===== src/rtl/apb_arb_pkg.sv =====
// apb_arb_pkg: shared types for the APB master arbiter.
// Holds the FSM state encoding and the wait counter width.
package apb_arb_pkg;

    typedef enum logic [1:0] {
        ST_IDLE   = 2'd0,
        ST_SETUP  = 2'd1,
        ST_ACCESS = 2'd2
    } arb_state_e;

    localparam int unsigned WAIT_CNT_W = 16;

endpackage


===== src/rtl/apb_master_arbiter_rr.sv =====
// apb_arb_rr: combinational round-robin selector.
// The search starts one past the last grant and wraps.
module apb_arb_rr
    import apb_arb_pkg::*;
#(
    parameter int unsigned NUM_REQ = 2,
    parameter int unsigned IDX_W   = $clog2(NUM_REQ)
) (
    input  logic [NUM_REQ-1:0] i_req,
    input  logic [IDX_W-1:0]   i_last,
    output logic [NUM_REQ-1:0] o_gnt,
    output logic [IDX_W-1:0]   o_idx,
    output logic               o_any
);

    logic [IDX_W-1:0] w_cand [NUM_REQ];
    logic             w_found;

    // Candidate order: last+1, last+2, ... modulo NUM_REQ
    always_comb begin
        for (int i = 0; i < int'(NUM_REQ); i++) begin
            w_cand[i] = IDX_W'((int'(i_last) + i + 1) % int'(NUM_REQ));
        end
    end

    // First requesting candidate wins
    always_comb begin
        o_gnt   = '0;
        o_idx   = '0;
        w_found = 1'b0;
        for (int i = 0; i < int'(NUM_REQ); i++) begin
            if (!w_found && i_req[w_cand[i]]) begin
                w_found          = 1'b1;
                o_gnt[w_cand[i]] = 1'b1;
                o_idx            = w_cand[i];
            end
        end
    end

    assign o_any = |i_req;

endmodule


===== src/rtl/apb_master_arbiter.sv =====
// apb_master_arbiter: N requesters sharing one APB master port.
// Round-robin grant, registered APB outputs, access timeout.
module apb_master_arbiter
    import apb_arb_pkg::*;
#(
    parameter int unsigned           APB_ADDR_WIDTH = 32,
    parameter int unsigned           APB_DATA_WIDTH = 32,
    parameter int unsigned           NUM_REQ        = 2,
    parameter logic [WAIT_CNT_W-1:0] TIMEOUT_CYCLES = 16'd256
) (
    input  logic                              apb_pclk_i,
    input  logic                              apb_preset_ni,
    input  logic [NUM_REQ-1:0]                req_valid_i,
    input  logic [NUM_REQ*APB_ADDR_WIDTH-1:0] req_addr_i,
    input  logic [NUM_REQ-1:0]                req_write_i,
    input  logic [NUM_REQ*APB_DATA_WIDTH-1:0] req_wdata_i,
    output logic [NUM_REQ-1:0]                req_ready_o,
    output logic [NUM_REQ-1:0]                rsp_valid_o,
    output logic [APB_DATA_WIDTH-1:0]         rsp_rdata_o,
    output logic                              rsp_err_o,
    output logic                              apb_psel_o,
    output logic                              apb_penable_o,
    output logic                              apb_pwrite_o,
    output logic [APB_ADDR_WIDTH-1:0]         apb_paddr_o,
    output logic [APB_DATA_WIDTH-1:0]         apb_pwdata_o,
    input  logic [APB_DATA_WIDTH-1:0]         apb_prdata_i,
    input  logic                              apb_pready_i
);

    localparam int unsigned IDX_W = $clog2(NUM_REQ);

    arb_state_e                r_state;
    arb_state_e                w_state_nxt;
    logic [IDX_W-1:0]          r_last_grant;
    logic [NUM_REQ-1:0]        r_gnt_oh;
    logic [WAIT_CNT_W-1:0]     r_wait_cnt;

    logic                      r_psel;
    logic                      r_penable;
    logic                      r_pwrite;
    logic [APB_ADDR_WIDTH-1:0] r_paddr;
    logic [APB_DATA_WIDTH-1:0] r_pwdata;

    logic [NUM_REQ-1:0]        r_rsp_valid;
    logic [APB_DATA_WIDTH-1:0] r_rsp_rdata;
    logic                      r_rsp_err;

    logic [NUM_REQ-1:0]        w_gnt_oh;
    logic [IDX_W-1:0]          w_gnt_idx;
    logic                      w_any;
    logic                      w_accept;
    logic                      w_done;
    logic                      w_timeout;
    logic [NUM_REQ-1:0]        w_req_ready;
    logic                      w_psel_nxt;
    logic                      w_penable_nxt;

    logic [APB_ADDR_WIDTH-1:0] w_addr_arr  [NUM_REQ];
    logic [APB_DATA_WIDTH-1:0] w_wdata_arr [NUM_REQ];

    for (genvar k = 0; k < NUM_REQ; k++) begin : g_slice
        assign w_addr_arr[k]  = req_addr_i[k*APB_ADDR_WIDTH +: APB_ADDR_WIDTH];
        assign w_wdata_arr[k] = req_wdata_i[k*APB_DATA_WIDTH +: APB_DATA_WIDTH];
    end

    apb_arb_rr #(
        .NUM_REQ (NUM_REQ),
        .IDX_W   (IDX_W)
    ) u_rr (
        .i_req  (req_valid_i),
        .i_last (r_last_grant),
        .o_gnt  (w_gnt_oh),
        .o_idx  (w_gnt_idx),
        .o_any  (w_any)
    );

    assign w_accept  = (r_state == ST_IDLE) && w_any;
    assign w_done    = (r_state == ST_ACCESS) && apb_pready_i;
    // A pready in the threshold cycle wins over the timeout
    assign w_timeout = (r_state == ST_ACCESS) && !apb_pready_i
                    && (TIMEOUT_CYCLES != '0)
                    && (r_wait_cnt == TIMEOUT_CYCLES - 1'b1);

    // State register
    always_ff @(posedge apb_pclk_i or negedge apb_preset_ni) begin
        if (!apb_preset_ni) begin
            r_state <= ST_IDLE;
        end else begin
            r_state <= w_state_nxt;
        end
    end

    // Next-state logic
    always_comb begin
        w_state_nxt = r_state;
        unique case (r_state)
            ST_IDLE:   if (w_any) w_state_nxt = ST_SETUP;
            ST_SETUP:  w_state_nxt = ST_ACCESS;
            ST_ACCESS: if (w_done || w_timeout) w_state_nxt = ST_IDLE;
            default:   w_state_nxt = ST_IDLE;
        endcase
    end

    // Grant strobe and next APB control levels
    always_comb begin
        w_req_ready   = '0;
        w_psel_nxt    = 1'b0;
        w_penable_nxt = 1'b0;
        if (r_state == ST_IDLE && apb_preset_ni) begin
            w_req_ready = w_gnt_oh;
        end
        unique case (w_state_nxt)
            ST_SETUP: w_psel_nxt = 1'b1;
            ST_ACCESS: begin
                w_psel_nxt    = 1'b1;
                w_penable_nxt = 1'b1;
            end
            default: ;
        endcase
    end

    // Registered APB control so psel/penable come straight from flops
    always_ff @(posedge apb_pclk_i or negedge apb_preset_ni) begin
        if (!apb_preset_ni) begin
            r_psel    <= 1'b0;
            r_penable <= 1'b0;
        end else begin
            r_psel    <= w_psel_nxt;
            r_penable <= w_penable_nxt;
        end
    end

    // Payload and grant capture; only touched on acceptance
    always_ff @(posedge apb_pclk_i or negedge apb_preset_ni) begin
        if (!apb_preset_ni) begin
            r_paddr      <= '0;
            r_pwrite     <= 1'b0;
            r_pwdata     <= '0;
            r_gnt_oh     <= '0;
            r_last_grant <= IDX_W'(NUM_REQ - 1);
        end else if (w_accept) begin
            r_paddr      <= w_addr_arr[w_gnt_idx];
            r_pwrite     <= req_write_i[w_gnt_idx];
            r_pwdata     <= w_wdata_arr[w_gnt_idx];
            r_gnt_oh     <= w_gnt_oh;
            r_last_grant <= w_gnt_idx;
        end
    end

    // Access wait counter: cleared in SETUP, counts stalled ACCESS cycles
    always_ff @(posedge apb_pclk_i or negedge apb_preset_ni) begin
        if (!apb_preset_ni) begin
            r_wait_cnt <= '0;
        end else if (r_state == ST_SETUP) begin
            r_wait_cnt <= '0;
        end else if (r_state == ST_ACCESS && !apb_pready_i) begin
            r_wait_cnt <= r_wait_cnt + 1'b1;
        end
    end

    // Completion pulse with read data or timeout error
    always_ff @(posedge apb_pclk_i or negedge apb_preset_ni) begin
        if (!apb_preset_ni) begin
            r_rsp_valid <= '0;
            r_rsp_rdata <= '0;
            r_rsp_err   <= 1'b0;
        end else begin
            r_rsp_valid <= '0;
            if (w_done) begin
                r_rsp_valid <= r_gnt_oh;
                r_rsp_rdata <= r_pwrite ? '0 : apb_prdata_i;
                r_rsp_err   <= 1'b0;
            end else if (w_timeout) begin
                r_rsp_valid <= r_gnt_oh;
                r_rsp_rdata <= '0;
                r_rsp_err   <= 1'b1;
            end
        end
    end

    assign req_ready_o   = w_req_ready;
    assign rsp_valid_o   = r_rsp_valid;
    assign rsp_rdata_o   = r_rsp_rdata;
    assign rsp_err_o     = r_rsp_err;
    assign apb_psel_o    = r_psel;
    assign apb_penable_o = r_penable;
    assign apb_pwrite_o  = r_pwrite;
    assign apb_paddr_o   = r_paddr;
    assign apb_pwdata_o  = r_pwdata;

endmodule


===== config.mk =====
export PLATFORM = ihp-sg13g2
export DESIGN_NAME = apb_master_arbiter
export DESIGN_NICKNAME = d
export VERILOG_FILES = /design/src/rtl/apb_arb_pkg.sv /design/src/rtl/apb_master_arbiter_rr.sv /design/src/rtl/apb_master_arbiter.sv
export SDC_FILE = /design/constraint.sdc
export NUM_CORES = 1
export LEC_CHECK = 0
export ABC_AREA = 1
export CORE_ASPECT_RATIO = 0.75
export CORE_MARGIN = 20
export CORE_UTILIZATION = 35
export CTS_CLUSTER_SIZE = 7
export DETAILED_ROUTE_END_ITERATION = 8
export DONT_BUFFER_PORTS = 1
export REMOVE_ABC_BUFFERS = 1
export SLEW_MARGIN = 20
export SYNTH_ARGS = -nofsm -noshare
export SYNTH_HDL_FRONTEND = slang
export SYNTH_HIERARCHICAL = 1
export SYNTH_SLANG_ARGS = --single-unit

===== constraint.sdc =====
create_clock -name apb_pclk_i -period 1.9 [get_ports apb_pclk_i]
set_input_delay 0.19 -clock apb_pclk_i [delete_from_list [all_inputs] [get_ports apb_pclk_i]]
set_output_delay 0.19 -clock apb_pclk_i [all_outputs]
set_load 0.01 [all_outputs]

==> impl_metrics.ini, run 1 <==
[worst_setup_path]
r2r-end = rsp_rdata_o[19]$_DFFE_PN0P_
critPathArrivalTime_ns = 1.83
r2r.worst_path.cells = 10
cp_max_fo = 8
crit_required_ns = 2.14
cp-start-kind = flip-flop
ff2ff_setup_slack_ns = 0.31
crit_type = reg -> reg
reg2reg_from = r_wait_cnt[0]$_DFFE_PN0P_
critPathCaptureType = flip-flop

[sta]
drv_fanout = 1
relSlewSlack_pct = 82.3
fin_crit_ns = 1.59
maxSlewViolCount = 0
rsz0062_at_grt = no
worst_pin_slew_ns = 0.445
fmax_ghz = 0.629
final_hold_viol_count = 100
worst_clock_skew_ns = 0.00415
fin_hold_ws_ns = -0.0478
setup_viol = 0
setup_slack_ns = 0.311
min_period_over_period_pct = 83.6

[cells_and_area]
drive_gt1_share_pct = 8.81
syn2layout_area_growth_pct = 31.6
num-nets-final = 969
num-fill-cells = 1570
antenna_cells = 0

[die]
ios = 271
die_width_um = 237
die_h_um = 188
initial_core_util_pct = 36.0
tap_cells = 0
core_mm2 = 0.0282
fp-row-count = 38
die_area_mm2 = 0.0444

[clock_tree]
cts_tree = built
cts-resized-gates = 0
cts_setup_buffers = 0
numCtsBuffers = 49
cts_max_level = 5
root_buffer = buf_8
clock_sinks = 122
clock_latency_ns = 0.36
ctsHoldBuffers = 85
cts_max_path_buffers = 3
clk_pin_slew_worst_paths_ns = 0.02

[detailed_routing]
drc_errors = 0
ant_nets = 0
vias = 4898
wire_per_inst_um = 32.7
wirelength_mm = 26.3
first_pass_iters = 4
via_per_inst = 6.08
drt_iter0_drc = 274

[logic_synthesis]
synth_cell_types = 19
yosysTopAreaCell = dfrbpq_1
synth_common_cells = dfrbpq_1, o21ai_1, nor2_1
yosysMostFrequentCell = dfrbpq_1
netlist.area_leader.share_pct = 58.8
synth_area_leaders = dfrbpq_1, o21ai_1, nor2_1
synth-seq-area-share_pct = 58.8
netlist_area_mm2 = 0.0102
yosys_register_bits = 122
ys_warn_count = 4
avgSynthCellArea_um2 = 16.0
yosys_most_used_dff = dfrbpq_1
postSynthCellCount = 635

[grt]
antenna_found_initial = 0
overflow = 0
grt_use_total_pct = 7.67
grt_pass1_wl_mm = 38.6
grt_pass1_vias = 4962
grt_max_degree = 106

[place]
hpwlAfterDp_mm = 19.3
place_congestion = 0.568
io_buffers = 0
dp_slack_ns = 0.311

[power_and_ir_drop]
irDropWorstVdd_mv = 13.2
leakage_nw = 1040
power_density_mw_per_mm2 = 777

[run_status]
failed_checks = hold timing, fanout limit
status = finished, violations left

[job]
cap_viol_max_count = 0

[min_path]
hold_path_class = in -> async
metal layers:
metal | wire, um | track usage [%]
Metal2 | 15000 | 20.0
Metal4 | 482 | 0
Metal3 | 10800 | 11.5
Metal5 | 0 | 0
power breakdown:
group / switching [mW] / internal (mW)
Clock: 0.966 / 2.50
Sequential: 0.694 / 4.75
Combinational: 0.864 / 0.627
Total: 2.52 / 7.87
cell families (layout without fill, tap and decap cells):
family                 after synthesis  after routing  synth area share, %
AO/OA/AOI/OAI                      170            170                 15.2
buffers and inverters               98            269                 6.09
flip-flops                         122            122                 58.8
multiplexers                         1              1                0.179
AND/OR/NAND/NOR                    244            244                 19.7
final cells by class:
type | count | area, um^2 | share of cell area, %
Sequential cell | 122 | 5980 | 44.7
Clock inverter | 6 | 32.7 | 0.244
Inverter | 60 | 337 | 2.52
Timing Repair Buffer | 154 | 1960 | 14.6
Clock buffer | 49 | 1500 | 11.2
Multi-Input combinational cell | 415 | 3570 | 26.7
flip-flops by register name (all words and copies together), names as in the netlist:
name           flops
apb_psel_o         1
apb_penable_o      1
apb_paddr_o       32
rsp_valid_o        2
r_wait_cnt        16
apb_pwrite_o       1
rsp_rdata_o       32
rsp_err_o          1
apb_pwdata_o      32
r_state            1
r_last_grant       1
r_gnt_oh           2
worst max-delay path by stage:
| stage | start | to | slack (ns) | cells after the start |
|---|---|---|---|---|
| final | r_wait_cnt[0]$_DFFE_PN0P_ | rsp_rdata_o[19]$_DFFE_PN0P_ | 0.31 | 10 |
| after global routing | r_last_grant$_DFFE_PN1P_ | req_ready_o[1] | 0.11 | 4 |
| after CTS | r_last_grant$_DFFE_PN1P_ | req_ready_o[1] | 0.20 | 4 |
| after detailed placement | r_last_grant$_DFFE_PN1P_ | apb_pwdata_o[13]$_DFFE_PN0P_ | 0.31 | 9 |
| after global placement | r_last_grant$_DFFE_PN1P_ | apb_paddr_o[3]$_DFFE_PN0P_ | 0.49 | 8 |
| after floorplan | req_valid_i[1] | req_ready_o[1] | -1.59 | 4 |
worst max-delay path: stages, from the launching register on:
cell and delay [ns]:
dfrbpq_1 0.20, nand2_1 0.12, inv_1 0.07, nand2_1 0.09
nor4_1 0.20, nand4_1 0.15, nand2b_1 0.13, nand2_1 0.07
buf_2 0.14, buf_1 0.19, o21ai_1 0.09
cells in the final DEF (no fill, tap or decap):
cell	count
a21oi_1	68
a22oi_1	1
buf_1	54
buf_16	16
buf_2	11
buf_4	1
buf_8	35
dfrbpq_1	122
dlygate4sd3_1	86
inv_1	64
inv_4	2
mux2_1	1
nand2_1	54
nand2_2	1
nand2b_1	67
nand3_1	7
nand4_1	3
nor2_1	89
nor2b_1	3
nor3_1	11
nor3_2	5
nor4_1	4
o21ai_1	101
stage by stage:
stage	TNS (ns)	std cells	instance area [um^2]	utilization (%)	total power, mW
after floorplan	-104.98	597	9880	-	6.21
after global placement	0	662	10400	36.9	6.75
after detailed placement	0	663	10400	37.0	6.85
after CTS	0	803	13300	47.3	10.4
after global routing	0	806	13400	47.4	10.9
final	0	806	13400	47.4	10.4
Power figures use the tool's default switching activity.
==> inputs of run 2 (changes only) <==
- ABC_AREA: 1 -> 0
- clock period: 1.9 -> 1.62 ns (I/O delays scaled with it)
==> run 2 against run 1 <==
  * Register-to-register slack worse by 0.20 ns
  * The flow still finishes with violations (hold timing, fanout limit)
  * Clock skew is 0.0034 ns higher
  * Global-route usage is 0.52 points higher
  * Critical endpoint is now apb_paddr_o[20]$_DFFE_PN0P_
  * Wire length grew 11%
  * Final cell count up 6.6%
==> impl_metrics.ini, run 2 <==
[clock_tree]
clk_pin_slew_worst_paths_ns = 0.02
root_buffer = buf_8
cts_max_level = 5
cts_max_path_buffers = 3
clock_latency_ns = 0.37
clock_sinks = 122
cts_tree = built
cts_setup_buffers = 0
numCtsBuffers = 49

[min_path]
hold_path_class = in -> async

[worst_setup_path]
slowest_stage = dlygate4sd3_1
worst-path-buf-inv = 6
critPathTopFamily = buffers and inverters
r2r.worst_path.cells = 10
cp_slowest_stage_delay_ns = 0.41
critPathCaptureType = flip-flop
cp-start-kind = flip-flop
crit_cells = 10
crit_required_ns = 1.86
cp_max_fo = 8
crit_top_cell = buf_4
crit_type = reg -> reg
worstPathCellList = inv_1 -> a21oi_2 -> buf_8 -> buf_2 -> buf_4 -> buf_4 -> nor2b_1 -> a21oi_1 -> dlygate4sd3_1 -> o21ai_1
critPathArrivalTime_ns = 1.75

[cells_and_area]
drive_gt1_share_pct = 8.03
antenna_cells = 0
final_cell_mix = dlygate4sd3_1, dfrbpq_1, nand2_1, o21ai_1, a21oi_1
final_common_cell = dlygate4sd3_1
syn2layout_area_growth_pct = 40.4
num-nets-final = 1022

[run_status]
status = finished, violations left
failed_checks = hold timing, fanout limit

[power_and_ir_drop]
leakage_nw = 1010
irDropWorstVdd_mv = 10.9
power_density_mw_per_mm2 = 882

[grt]
overflow = 0
metal2_usage_pct = 21.4
metal4_usage_pct = 0.510
grt_use_total_pct = 8.19
grt_pass1_wl_mm = 41.7
antenna_found_initial = 0
grt_max_degree = 94
metal3_usage_pct = 12.0
grt-busiest-layer = Metal2
grt_pass1_vias = 5307

[logic_synthesis]
yosys_register_bits = 122
ys_warn_count = 4
synth_cell_types = 29
yosysTopAreaCell = dfrbpq_1
synth_common_cells = dfrbpq_1, nand2_1, o21ai_1
avgSynthCellArea_um2 = 16.7
yosysMostFrequentCell = dfrbpq_1
yosys_most_used_dff = dfrbpq_1
netlist.area_leader.share_pct = 57.5
netlist_area_mm2 = 0.0104
postSynthCellCount = 621
synth-seq-area-share_pct = 57.5
synth_area_leaders = dfrbpq_1, o21ai_1, nand2_1

[die]
die_h_um = 189
die_area_mm2 = 0.0452
fp-row-count = 38
core_mm2 = 0.0285
ios = 271
tap_cells = 0
die_width_um = 239
initial_core_util_pct = 36.4

[place]
place_congestion = 0.615
io_buffers = 0
dp_slack_ns = 0.231
hpwlAfterDp_mm = 19.2

[sta]
relSlewSlack_pct = 87.2
setup_viol = 0
fmax_ghz = 0.661
fin_crit_ns = 1.51
worst_pin_slew_ns = 0.321
drv_fanout = 1
setup_slack_ns = 0.108
fin_hold_ws_ns = -0.0635
maxSlewViolCount = 0
worst_clock_skew_ns = 0.00752
final_hold_viol_count = 56
min_period_over_period_pct = 93.3
finalSetupTns_ns = 0

[detailed_routing]
drc_errors = 0
first_pass_iters = 4
drt_iter0_drc = 332
vias = 5377
ant_nets = 0
wire_per_inst_um = 34.2
via_per_inst = 6.26
wirelength_mm = 29.4

[job]
cap_viol_max_count = 0
-- run 2: changes by cell type in the layout (fill, tap and decap cells not counted), sizes merged, moves of 5 or more --
| cell | before | now |
|---|---|---|
| a21oi | 68 | 73 |
| and2 | 0 | 5 |
| dlygate4sd3 | 86 | 154 |
| inv | 66 | 47 |
| mux2 | 1 | 7 |
| nand2 | 55 | 105 |
| nand2b | 67 | 7 |
| nor2 | 89 | 11 |
| nor2b | 3 | 68 |
| nor3 | 16 | 3 |
-- run 2: kinds of logic (layout without fill, tap and decap cells) --
group           count (synthesis)  count (layout)  synth area share [%]
buf+inv                        83             321                  6.53
xor+xnor                        2               2                 0.279
flops                         122             122                  57.5
simple gates                  226             226                  18.5
mux                             7               7                  1.22
compound gates                181             181                  16.0
-- run 2: metrics by stage --
step / total power [mW] / cells / utilization [%] / hold slack (ns) / cell area, um^2
floorplan: 7.46 / 579 / - / 0.241 / 9940
global placement: 8.21 / 645 / 36.7 / 0.250 / 10500
detailed placement: 8.31 / 646 / 36.7 / 0.249 / 10500
CTS: 12.8 / 843 / 50.2 / -0.0306 / 14300
global route: 13.5 / 859 / 51.1 / 0.000912 / 14600
finish: 12.9 / 859 / 51.1 / -0.0635 / 14600
-- run 2: final cells by class --
| class | count | area [um^2] |
|---|---|---|
| inverters | 41 | 223 |
| repair buffers | 225 | 3110 |
| multi-input cells | 416 | 3740 |
| flip-flops and latches | 122 | 5980 |
| clock inverters | 6 | 32.7 |
| clock buffers | 49 | 1500 |
| fillers | 1529 | 14000 |
-- run 2: timing repair --
action / CTS / global route
hold endpoints to repair: 124 / 10
endpoints found under the setup margin: 0 / 26
gates resized for setup: 0 / 9
hold buffers: 142 / 12
-- run 2: final timing paths --
kind	slack (ns)	end	start
hold / removal	-0.06	apb_pwdata_o[21]$_DFFE_PN0P_	apb_preset_ni
min in group apb_pclk_i	-0.02	apb_pwdata_o[22]$_DFFE_PN0P_	req_wdata_i[54]
setup / recovery	0.11	apb_paddr_o[20]$_DFFE_PN0P_	r_last_grant$_DFFE_PN1P_
setup reg to reg	0.11	apb_paddr_o[20]$_DFFE_PN0P_	r_last_grant$_DFFE_PN1P_
max in group asynchronous	0.66	apb_paddr_o[11]$_DFFE_PN0P_	apb_preset_ni
hold reg to reg	0.27	rsp_valid_o[0]$_DFF_PN0_	r_gnt_oh[0]$_DFFE_PN0P_
-- run 2: worst reg2reg max path, delay by kind of cell, from the launching register on --
family,cells,stage delay (ns)
buf+inv,6,0.90
compound gates,3,0.26
flops,1,0.18
simple gates,1,0.06
-- run 2: routing by layer --
metal	share of wire [%]	wire length, um
Metal5	0.027	8
Metal4	4.9	1450
Metal2	56	16300
Metal3	39	11600
-- run 2: power breakdown --
part,internal [mW],switching [mW]
clock,2.93,1.16
sequential,5.72,0.872
combinational,1.03,1.15
total,9.68,3.19
==> inputs of run 3 (changes only) <==
- ABC_AREA: 0 -> 1
==> run 3 against run 2 <==
  * The run still ends with hold timing, fanout limit unresolved
  * Sequential cell count unchanged
  * Clock power about the same
  * Final area decreased by 1.3%
  * Critical path depth decreased by 1
  * Final cell count increased by 0.93%
  * Largest cell class unchanged
  * Largest power group unchanged
  * Highest routed layer is now Metal4
==> impl_metrics.ini, run 3 (synthesized netlist as in run 1, its figures left out) <==
[run_status]
status = finished, violations left
failed_checks = hold timing, fanout limit

[die]
initial_core_util_pct = 36.0
die_h_um = 188
fp-row-count = 38
die_area_mm2 = 0.0444
ios = 271
die_width_um = 237
core_mm2 = 0.0282
tap_cells = 0

[worst_setup_path]
critPathCaptureType = flip-flop
worstPathCellList = inv_1 -> a21oi_2 -> buf_8 -> buf_4 -> buf_2 -> nand2b_1 -> o21ai_1 -> dlygate4sd3_1 -> a21oi_1
cp-start-kind = flip-flop
crit_required_ns = 1.85
cp_max_fo = 8
r2r.worst_path.cells = 9
slowest_stage = dlygate4sd3_1
crit_type = reg -> reg
critPathArrivalTime_ns = 1.77
cp_slowest_stage_delay_ns = 0.45

[clock_tree]
cts_max_level = 5
cts_tree = built
clock_latency_ns = 0.36
clk_pin_slew_worst_paths_ns = 0.02
root_buffer = buf_8
numCtsBuffers = 49
cts_max_path_buffers = 3
clock_sinks = 122

[sta]
setup_viol = 0
worst_clock_skew_ns = 0.00584
min_period_over_period_pct = 94.6
rsz0062_at_grt = no
final_hold_viol_count = 101
fmax_ghz = 0.652
worst_pin_slew_ns = 0.421
fin_crit_ns = 1.53
fin_hold_ws_ns = -0.0691
drv_fanout = 1
relSlewSlack_pct = 83.2
maxSlewViolCount = 0
finalSetupTns_ns = 0

[place]
io_buffers = 0
place_congestion = 0.562
hpwlAfterDp_mm = 19.1
placed_cell_area_mm2 = 0.0104

[power_and_ir_drop]
power_density_mw_per_mm2 = 868
leakage_nw = 999
irDropWorstVdd_mv = 27.0
power_mw = 12.5

[detailed_routing]
vias = 5360
via_per_inst = 6.18
wire_per_inst_um = 32.6
wirelength_mm = 28.3
ant_nets = 0
first_pass_iters = 7
drt_iter0_drc = 303
drc_errors = 0

[cells_and_area]
drive_gt1_share_pct = 8.19
fin_area_mm2 = 0.0144
syn2layout_area_growth_pct = 41.7
final_cell_mix = dlygate4sd3_1, dfrbpq_1, o21ai_1, nor2_1
final_common_cell = dlygate4sd3_1
multi_input_area_mm2 = 0.00358
seq_area_mm2 = 0.00598
num-nets-final = 1030
antenna_cells = 0
num-fill-cells = 1510
postLayoutCoreUtil_pct = 51.1

[grt]
overflow = 0
grt_max_degree = 106
grt_use_total_pct = 8.27
grt_pass1_vias = 5335
antenna_found_initial = 0
grt_pass1_wl_mm = 41.6

[min_path]
hold_path_class = in -> async

[job]
cap_viol_max_count = 0
==> run 3: cell count changes in the layout (fill, tap and decap cells not counted), sizes merged, moves of 5 or more <==
cell / delta
mux2: -6
nand2: -50
nor3: +13
nor2b: -65
and2: -5
a21oi: -5
nand2b: +60
nor2: +78
dlygate4sd3: -7
inv: +19
==> run 3: final timing paths <==
| path | startpoint | to | slack, ns |
|---|---|---|---|
| setup / recovery | r_last_grant$_DFFE_PN1P_ | apb_pwdata_o[17]$_DFFE_PN0P_ | 0.09 |
| hold / removal | apb_preset_ni | apb_paddr_o[12]$_DFFE_PN0P_ | -0.07 |
| setup reg to reg | r_last_grant$_DFFE_PN1P_ | apb_pwdata_o[17]$_DFFE_PN0P_ | 0.09 |
| hold reg to reg | r_gnt_oh[1]$_DFFE_PN0P_ | rsp_valid_o[1]$_DFF_PN0_ | 0.28 |
| max in group asynchronous | apb_preset_ni | apb_pwdata_o[16]$_DFFE_PN0P_ | 0.95 |
| min in group apb_pclk_i | req_wdata_i[25] | apb_pwdata_o[25]$_DFFE_PN0P_ | 0.02 |
==> run 3: timing repair <==
action / 4_1_cts / 5_1_grt
setup endpoints to repair: 0 / 33
hold buffers: 144 / 3
gates resized for setup: 0 / 7
setup buffers: 0 / 1
endpoints found under the hold margin: 114 / 3
==> run 3: layer usage <==
layer / vias to the layer above / wire [um] / global-route usage, %
Metal1: 2628 / - / -
Metal2: 2574 / 15900 / 21.8
Metal3: 158 / 11400 / 12.0
Metal4: 0 / 969 / 0.250
Metal5: - / 0 / 0
==> run 3: per-stage QoR <==
| stage | instances | worst slack (ns) | hold slack [ns] |
|---|---|---|---|
| 6_report | 867 | 0.0868 | -0.0691 |
| 5_1_grt | 867 | 0.0183 | -0.00583 |
| 4_1_cts | 861 | 0.0784 | -0.0112 |
| 3_5_place_dp | 662 | 0.132 | 0.252 |
| 3_3_place_gp | 662 | 0.271 | 0.250 |
| 2_1_floorplan | 597 | -1.84 | 0.241 |
==> run 3: worst max-delay path, delay by kind of cell (launching register included) <==
kind | cells | cell delay [ns]
compound gates | 3 | 0.26
flops | 1 | 0.18
simple gates | 1 | 0.11
buf+inv | 5 | 0.86
==> run 3: where the power goes <==
| group | switching (mW) | internal, mW |
|---|---|---|
| registers | 0.811 | 5.57 |
| logic | 1.10 | 0.959 |
| clock network | 1.14 | 2.93 |
==> run 3: cell type report <==
class | instances | share of cell area (%)
Sequential cell | 122 | 41.5
Multi-Input combinational cell | 415 | 24.9
Timing Repair Buffer | 215 | 20.6
Clock buffer | 49 | 10.4
Inverter | 60 | 2.34
Clock inverter | 6 | 0.227
